**config.mk**
```make
export PLATFORM = asap7
export DESIGN_NAME = score_engine
export DESIGN_NICKNAME = d
export VERILOG_FILES = /design/src/rtl/score_engine.sv
export SDC_FILE = /design/constraint.sdc
export NUM_CORES = 1
export LEC_CHECK = 0
export BUFFER_PORTS_ARGS = -buffer_cell BUFx2_ASAP7_75t_R
export CORE_ASPECT_RATIO = 1.4
export CORE_MARGIN = 1.2
export CORE_UTILIZATION = 40
export CORNER = TC
export CTS_CLUSTER_DIAMETER = 50
export DETAILED_ROUTE_END_ITERATION = 12
export PLACE_DENSITY = 0.7
export SKIP_LAST_GASP = 1
export SLEW_MARGIN = 40
export SYNTH_ARGS = -nofsm -noshare
export SYNTH_HDL_FRONTEND = slang
export SYNTH_SLANG_ARGS = --single-unit
```
**constraint.sdc**
```tcl
# times in ps, capacitances in fF
create_clock -name clk -period 850 [get_ports clk]
set_input_delay 127.5 -clock clk [delete_from_list [all_inputs] [get_ports clk]]
set_output_delay 127.5 -clock clk [all_outputs]
set_load 1 [all_outputs]
```
**src/rtl/score_engine.sv**
```systemverilog
// score_engine: multi-lane rhythm-game scorer. Resolves per-lane judgements,
// tracks combo / best combo / misses, and accumulates a saturating score
// through a two-stage pipeline (stage 1 registers base points and the
// multiplier, stage 2 multiplies and adds into the score).
module score_engine #(
    parameter int LANES       = 4,
    parameter int SCORE_W     = 16,
    parameter int COMBO_W     = 8,
    parameter int TIER_SHIFT  = 4,
    parameter int MAX_MULT    = 17,
    parameter int PTS_PERFECT = 10,
    parameter int PTS_GOOD    = 5
) (
    input  logic               clk,
    input  logic               rst,
    input  logic [1:0]         game_state,
    input  logic               judge_valid,
    input  logic [LANES-1:0]   judge_perfect,
    input  logic [LANES-1:0]   judge_good,
    input  logic [LANES-1:0]   judge_miss,
    output logic [SCORE_W-1:0] score,
    output logic               score_valid,
    output logic [COMBO_W-1:0] combo,
    output logic [COMBO_W-1:0] max_combo,
    output logic [COMBO_W-1:0] miss_count,
    output logic [4:0]         multiplier,
    output logic               full_combo
);
    localparam logic [1:0] ST_SONG_SELECT = 2'd1;
    localparam logic [1:0] ST_GAME_PLAY   = 2'd2;
    localparam logic [1:0] ST_GAME_OVER   = 2'd3;

    localparam int CNT_W    = $clog2(LANES + 1);
    localparam int PTS_MAX  = (PTS_PERFECT > PTS_GOOD) ? PTS_PERFECT : PTS_GOOD;
    localparam int BASE_W   = $clog2(PTS_MAX * LANES + 1);
    localparam int ADD_W    = BASE_W + 5;
    localparam int SUM_W    = ((SCORE_W > ADD_W) ? SCORE_W : ADD_W) + 1;
    localparam int CSUM_W   = COMBO_W + CNT_W + 1;

    localparam logic [COMBO_W-1:0] COMBO_MAX = '1;
    localparam logic [SCORE_W-1:0] SCORE_MAX = '1;

    logic [COMBO_W-1:0] r_combo, r_max_combo, r_miss;
    logic [SCORE_W-1:0] r_score;
    logic               r_score_valid;
    logic [BASE_W-1:0]  r_base;
    logic [4:0]         r_mult;
    logic               r_s1_valid;

    logic [CNT_W-1:0]   w_np, w_ng, w_nm;
    logic               w_accept, w_clear;
    logic [31:0]        w_mult_raw;
    logic [4:0]         w_mult;
    logic [CSUM_W-1:0]  w_csum, w_msum;
    logic [COMBO_W-1:0] w_combo_nxt, w_miss_nxt;
    logic [BASE_W-1:0]  w_base;
    logic [ADD_W-1:0]   w_add;
    logic [SUM_W-1:0]   w_ssum;

    assign w_accept = judge_valid && (game_state == ST_GAME_PLAY);
    assign w_clear  = (game_state == ST_SONG_SELECT);

    // Per-lane priority resolution (perfect > good > miss) and counting
    always_comb begin
        w_np = '0;
        w_ng = '0;
        w_nm = '0;
        for (int l = 0; l < LANES; l++) begin
            if (judge_perfect[l])   w_np = w_np + CNT_W'(1);
            else if (judge_good[l]) w_ng = w_ng + CNT_W'(1);
            else if (judge_miss[l]) w_nm = w_nm + CNT_W'(1);
        end
    end

    // Tiered multiplier from the current combo register
    always_comb begin
        w_mult_raw = 32'((r_combo - COMBO_W'(1)) >> TIER_SHIFT) + 32'd2;
        if (r_combo == '0)
            w_mult = 5'd1;
        else if (w_mult_raw > 32'(MAX_MULT))
            w_mult = 5'(MAX_MULT);
        else
            w_mult = w_mult_raw[4:0];
    end

    // Next combo / miss count with clamping, and base points of the event
    always_comb begin
        w_csum = CSUM_W'(r_combo) + CSUM_W'(w_np) + CSUM_W'(w_ng);
        w_msum = CSUM_W'(r_miss) + CSUM_W'(w_nm);
        if (w_nm != '0)
            w_combo_nxt = '0;
        else if (w_csum > CSUM_W'(COMBO_MAX))
            w_combo_nxt = COMBO_MAX;
        else
            w_combo_nxt = w_csum[COMBO_W-1:0];
        w_miss_nxt = (w_msum > CSUM_W'(COMBO_MAX)) ? COMBO_MAX : w_msum[COMBO_W-1:0];
        w_base = BASE_W'(PTS_PERFECT * int'(w_np) + PTS_GOOD * int'(w_ng));
    end

    // Stage 2 arithmetic: full-width product, compare before clamping
    always_comb begin
        w_add  = ADD_W'(r_base) * ADD_W'(r_mult);
        w_ssum = SUM_W'(r_score) + SUM_W'(w_add);
    end

    // Stage 1: capture base/multiplier and update combo counters on accept
    always_ff @(posedge clk or posedge rst) begin
        if (rst) begin
            r_combo     <= '0;
            r_max_combo <= '0;
            r_miss      <= '0;
            r_base      <= '0;
            r_mult      <= '0;
            r_s1_valid  <= 1'b0;
        end else if (w_clear) begin
            r_combo     <= '0;
            r_max_combo <= '0;
            r_miss      <= '0;
            r_base      <= '0;
            r_mult      <= '0;
            r_s1_valid  <= 1'b0;
        end else if (w_accept) begin
            r_combo     <= w_combo_nxt;
            r_miss      <= w_miss_nxt;
            if (w_combo_nxt > r_max_combo) r_max_combo <= w_combo_nxt;
            r_base      <= w_base;
            r_mult      <= w_mult;
            r_s1_valid  <= 1'b1;
        end else begin
            r_s1_valid  <= 1'b0;
        end
    end

    // Stage 2: saturating score accumulate with a one-cycle valid pulse
    always_ff @(posedge clk or posedge rst) begin
        if (rst) begin
            r_score       <= '0;
            r_score_valid <= 1'b0;
        end else if (w_clear) begin
            r_score       <= '0;
            r_score_valid <= 1'b0;
        end else begin
            r_score_valid <= r_s1_valid;
            if (r_s1_valid)
                r_score <= (w_ssum > SUM_W'(SCORE_MAX)) ? SCORE_MAX : w_ssum[SCORE_W-1:0];
        end
    end

    assign score       = r_score;
    assign score_valid = r_score_valid;
    assign combo       = r_combo;
    assign max_combo   = r_max_combo;
    assign miss_count  = r_miss;
    assign multiplier  = w_mult;
    assign full_combo  = (game_state == ST_GAME_OVER) && (r_miss == '0) && (r_max_combo != '0);
endmodule

```
=== Word-level counts from Yosys, hierarchy flattened ===
Cells that the tools add are included.

* Input bits: 17
* Flip-flop bits (word level): 53
* Output and inout port bits: 47
* Logic and storage cells: 92

* $add $sub $neg: 16
* Magnitude comparators: 5
* Muxes and demuxes: 46
* $mul: 3
* Reductions and logical operators: 11
* Equal/unequal tests: 3

{| class="wikitable"
|+ Operator list
! kind !! number
|-
| $mux W8 || 10
|-
| $mux W3 || 18
|-
| $mux W16 || 3
|-
| $add A28 B2 Y29 const B || 1
|-
| $gt A29 B5 Y1 const B || 1
|-
| $add A3 B1 Y3 const B || 9
|-
| $mux W5 || 4
|-
| $add A8 B3 Y9 || 2
|-
| $add A16 B11 Y17 || 1
|-
| $gt A17 B16 Y1 const B || 1
|-
| $logic_not A8 Y1 || 2
|-
| $mux W6 || 2
|-
| $mul A6 B5 Y11 || 1
|-
| $add A9 B3 Y10 || 1
|-
| $gt A10 B8 Y1 const B || 1
|-
| $gt A9 B8 Y1 const B || 1
|-
| $mux W1 || 9
|-
| $sub A8 B1 Y9 const B || 1
|-
| $gt A8 B8 Y1 || 1
|-
| $reduce_bool A8 Y1 || 1
|-
| $add A6 B6 Y6 || 1
|-
| $mul A3 B3 Y6 const A || 1
|-
| $reduce_bool A2 Y1 || 3
|-
| $mul A3 B3 Y5 const A || 1
|-
| 5 further kinds || 8
|}

=== Logic depth before layout (Yosys ltp) ===
* Depth in word-level cells: 21
* Depth in mapped cells: 22

=== Worst setup path before layout ===
No wires, ideal clock.

* Path type: in2reg
* Start: input judge_perfect[1]
* End: register r_max_combo[3], in the netlist max_combo[3]
* Arrival time: 764.0 ps
* Stages: 19
* Library setup time: 18.9 ps
* Path slack: 67.1 ps
* Path through: INVx1 -> AND2x2 -> FAx1 -> INVx1 -> AND3x1 -> XNOR2x2 -> FAx1 -> OA21x2 -> OR2x2 -> AO22x1 -> OR4x1 -> AO221x2 -> XNOR2x1 -> OR5x1 -> AO221x1 -> BUFx6f -> BUFx12f -> OAI21x1 -> OA21x2

* Word-level cells in the longest chain between the ends: 14
* Elaborated cells between the ends (all ways): 33
* Classes of those cells: add/sub: 8; order compare: 2; mux: 20; reduce/logical: 3

{| class="wikitable"
|+ Ends and longest elaborated chain
! item !! RTL line !! text
|-
| from (decl) || 18 || <nowiki>input logic [LANES-1:0] judge_perfect,</nowiki>
|-
| branches (longest 10 deep; another with $add A9 B3 Y10) || n/a ||
|-
| $mux W8 * || 90 || <nowiki>if (w_nm != '0)</nowiki>
|-
| $gt A8 B8 Y1 or $mux W8 (tied branches) || 125 || <nowiki>if (w_combo_nxt > r_max_combo) r_max_combo <= w_combo_nxt;</nowiki>
|-
| $reduce_bool A2 Y1 (no line) or $mux W8 (tied branches) || n/a ||
|-
| $reduce_and A2 Y1 (no line) or $mux W8 (tied branches) || n/a ||
|-
| to (signal assigned) || 125 ||
|-
| to (decl) || 43 || <nowiki>logic [COMBO_W-1:0] r_combo, r_max_combo, r_miss;</nowiki>
|}

Every way passes the cells marked *. The select of a mux whose other input is x is not followed.
A chain may end at the register's enable or synchronous reset.

=== Final worst setup path ===
* Start: register r_mult[1]
* End: register r_score[5], in the netlist score[5]

* Word-level cells in the longest chain between the ends: 6

{| class="wikitable"
|+ Ends and longest elaborated chain
! item !! RTL line !! text
|-
| from (decl) || 47 || <nowiki>logic [4:0] r_mult;</nowiki>
|-
| from (signal assigned) || 127 || <nowiki>r_mult <= w_mult;</nowiki>
|-
| $mul A6 B5 Y11 * || 102 || <nowiki>w_add = ADD_W'(r_base) * ADD_W'(r_mult);</nowiki>
|-
| $add A16 B11 Y17 * || 103 || <nowiki>w_ssum = SUM_W'(r_score) + SUM_W'(w_add);</nowiki>
|-
| $gt A17 B16 Y1 || 145 || <nowiki>r_score <= (w_ssum > SUM_W'(SCORE_MAX)) ? SCORE_MAX : w_ssum[SCORE_W-1:0];</nowiki>
|-
| $mux W16 * || 145 ||
|-
| $mux W16 * || 144 || <nowiki>if (r_s1_valid)</nowiki>
|-
| $mux W16 * || 139 || <nowiki>end else if (w_clear) begin</nowiki>
|-
| to (signal assigned) || 145 ||
|-
| to (decl) || 44 || <nowiki>logic [SCORE_W-1:0] r_score;</nowiki>
|}

Every way passes the cells marked *; elsewhere a longest branch is shown, timed or not. The select of a mux whose other input is x is not followed.

==> out/qor_table.md <==
| Metric | Reported |
|---|---|
| Worst endpoint required time | 894 ps |
| Post-synthesis instance area | 72.32 um^2 |
| Routed WL | 1.542 mm |
| Count of nets after finishing | 700 |
| Crit end category | flip-flop |
| GRT Resource Usage Total | 7.375% |
| M3 WL | 889 um |
| Most repeated cell in the gate-level netlist after synthesis | INVx1_ASAP7_75t_R |
| Wire length of the first global-routing pass | 2.498 mm |
| Standard-cell row count | 58 |
| Worst-case clock buffer depth | 2 |
| Max-Slew Margin vs Limit | 46.37% |
| Hold/Removal Path Class | reg2reg |
| Global route total overflow | 0 |
| Final Slew Violations | 0 |
| Critical path startpoint | r_mult[1] |
| Proportion of layout cells with a drive suffix above 1 | 36.52% |
| Routed wirelength normalized by instance count | 1.987 um |
| Cts repair resizes | 0 |
| Area grow syn2layout | 14.84% |
| Final Critical Period | 816.8 ps |
| Most frequent cells after synthesis | INVx1_ASAP7_75t_R, DFFASRHQNx1_ASAP7_75t_R, NOR2x1_ASAP7_75t_R, XNOR2x2_ASAP7_75t_R, OR3x1_ASAP7_75t_R |
| M2 wire length | 505 um |
| Antenna violation net count after detailed routing | 0 |
| Top_reg_cell synth | DFFASRHQNx1_ASAP7_75t_R |
| Number of levels in the clock H-tree | 2 |
| Worst IR drop on VDD | 0.001112 V |
| Count of maximum capacitance violations | 0 |
| Width of the die | 13.76 um |
| Via count of the first global-routing pass | 5045 |
| Port-buffer cells | 63 |
| Largest fanout on the critical path | 14 |
| Crit share post-route | 96.10% |
| Placed wire-length estimate | 1.251 mm |
| GPL Wtd Cong | 0.5805 |
| Part of the Yosys area used for sequential elements | 27.78% |
| ANT cells | 0 |
| Max Freq | 1.224 GHz |
| Worst reg2reg startpoint | r_mult[1] |
| Quantity of hold-fixing buffers added after cts | 0 |
| Setup repair after global routing missed its margin | false |
| Reg2Reg Setup Slack | 33 ps |
| Initial core utilization | 40.92% |
| Leakage power summed over all cells | 0.06509 uW |
| Final design instance area without fill | 83.05 um^2 |
| Number of unique standard cell types used by synthesis | 47 |
| Routed length on M4 | 112 um |
| Die boundary height | 18.31 um |
| Area after DPL | 81.76 um^2 |
| Kind of critical path | reg2reg |
| Largest cells by area after synthesis | DFFASRHQNx1_ASAP7_75t_R, XNOR2x2_ASAP7_75t_R, FAx1_ASAP7_75t_R, INVx1_ASAP7_75t_R, NOR2x1_ASAP7_75t_R |
| TritonCTS sink count | 53 |
| Worst setup SP type | flip-flop |
| Worst clock skew | 4.995 ps |
| Async S/R FF share, synth | 100.0% |
| Area share of the largest cell type after synthesis | 27.78% |
| Final number of hold-violating endpoints | 0 |
| Violation count after the first detailed-routing iteration | 90 |
| Final setup fails | 0 |
| Overall die area | 252.0 um^2 |
| I/O pin count | 64 |
| CTS tree | done |
| Detailed-route via count | 5312 |
| Largest net degree at the start of global routing | 54 |
| Cell accounting for the most synthesized area | DFFASRHQNx1_ASAP7_75t_R |
| Number of warnings reported in the yosys synthesis log | 1 |
| Post-detailed-route DRC marker count | 0 |
| Core region area | 176.7 um^2 |
| Flop and latch count out of synthesis | 53 |
| Run status | completed |
| Slew at the pin with the worst max-slew slack | 171.6 ps |
| Data arrival time at the worst-slack endpoint | 861 ps |
| Setup TNS Final | 0 ps |
| Gate Count Post-Synth | 546 |
| Root cell of the clock tree | BUFx4_ASAP7_75t_R |
| Average vias per placed instance | 6.845 |
| Power Dens Cells | 2852 mW/mm^2 |
| Count of buffers added by post-CTS timing repair for setup | 0 |
| Syn Area/Cell | 0.1324 um^2 |
| Total iterations of the first detailed-routing run | 4 |
| Clock network latency to the later pin of the worst-skew pair | 61 ps |
| Hold wc startpoint | miss_count[2] |
| Clock slew at reported path FFs | 33 ps |
| TritonCTS buffer count | 5 |
| Minimum hold slack | 59.40 ps |
kinds of logic after synthesis:
kind of cell,after synthesis,share of synthesized area [%]
flops,53,27.78
simple gates,175,22.50
fa+ha+maj,36,8.952
other cells,1,0.06048
xor+xnor,50,11.11
buf+inv,106,8.044
compound gates,125,21.55
worst max-delay path, cell delays in order (launching register included):
cell,delay (ps)
DFFASRHQNx1_ASAP7_75t_R,92
OR2x2_ASAP7_75t_R,36
FAx1_ASAP7_75t_R,50
INVx1_ASAP7_75t_R,18
FAx1_ASAP7_75t_R,70
FAx1_ASAP7_75t_R,100
FAx1_ASAP7_75t_R,37
INVx1_ASAP7_75t_R,25
FAx1_ASAP7_75t_R,35
INVx1_ASAP7_75t_R,18
MAJx2_ASAP7_75t_R,31
MAJx2_ASAP7_75t_R,36
AO222x2_ASAP7_75t_R,42
AND4x1_ASAP7_75t_R,22
AO221x1_ASAP7_75t_R,37
NAND2x1_ASAP7_75t_R,19
AND5x1_ASAP7_75t_R,43
BUFx3_ASAP7_75t_R,34
OR3x1_ASAP7_75t_R,23
OA211x2_ASAP7_75t_R,27
cell usage in the layout, fill, tap and decap left out, types with 18 or more instances in the layout:
master and count:
INVx1_ASAP7_75t_R 76, BUFx2_ASAP7_75t_R 63, DFFASRHQNx1_ASAP7_75t_R 53, TIEHIx1_ASAP7_75t_R 53
NOR2x1_ASAP7_75t_R 38, XNOR2x2_ASAP7_75t_R 38, OR3x1_ASAP7_75t_R 32, OR2x2_ASAP7_75t_R 28
AO21x1_ASAP7_75t_R 28, FAx1_ASAP7_75t_R 24, AND3x1_ASAP7_75t_R 23, OA21x2_ASAP7_75t_R 19
OAI21x1_ASAP7_75t_R 18
report_power, final:
group	leakage (uW)	total (uW)	internal [uW]	switching (uW)
clock	0.000969	40.1	13.0	27.0
combinational	0.0563	129	63.7	65.2
sequential	0.00786	67.9	57.1	10.7
flip-flops by register name, indices dropped and copies added, names as in the netlist:
register     flops
r_base           6
score_valid      1
combo            8
max_combo        8
r_s1_valid       1
miss_count       8
score           16
r_mult           5
final cells by class:
class                      instances  area [um^2]
sequential                        53        20.09
inverter                          79        3.528
tap                              116        3.383
fill                             940        93.69
clock buffer                       5       0.5103
clock inverter                     3       0.5103
timing repair buffer              81        6.342
tie                               53        2.318
multi-input combinational        386        46.36
worst paths after layout:
check | endpoint | depth (start not counted)
setup / recovery | score[5] | 19
hold / removal | miss_count[2] | 1
setup reg to reg | score[5] | 19
hold reg to reg | miss_count[2] | 1
max in group asynchronous | score[5] | 2
min in group asynchronous | score_valid | 2
per-stage QoR:
| step | total power [uW] | setup slack, ps | cells | util, % |
|---|---|---|---|---|
| 2_1_floorplan | 176.8 | 67.09 | 598 | - |
| 5_1_grt | 246.9 | 0.7280 | 776 | 46.99 |
| 3_3_place_gp | 195.9 | 17.69 | 764 | 46.11 |
| 6_report | 236.9 | 33.18 | 776 | 46.99 |
| 4_1_cts | 238.0 | 31.90 | 774 | 46.84 |
| 3_5_place_dp | 198.4 | 0.7618 | 766 | 46.26 |
routing by layer:
| metal | global-route usage (%) | part of all wire (%) | vias to the layer above |
|---|---|---|---|
| M1 | - | - | 1969 |
| M2 | 14.63 | 33 | 3047 |
| M3 | 17.51 | 58 | 258 |
| M4 | 1.756 | 7.3 | 38 |
| M5 | 1.454 | 2.2 | 0 |
| M6 | 0 | 0 | 0 |
| M7 | 0 | 0 | - |
No activity file was read; power rests on OpenSTA's default activity.
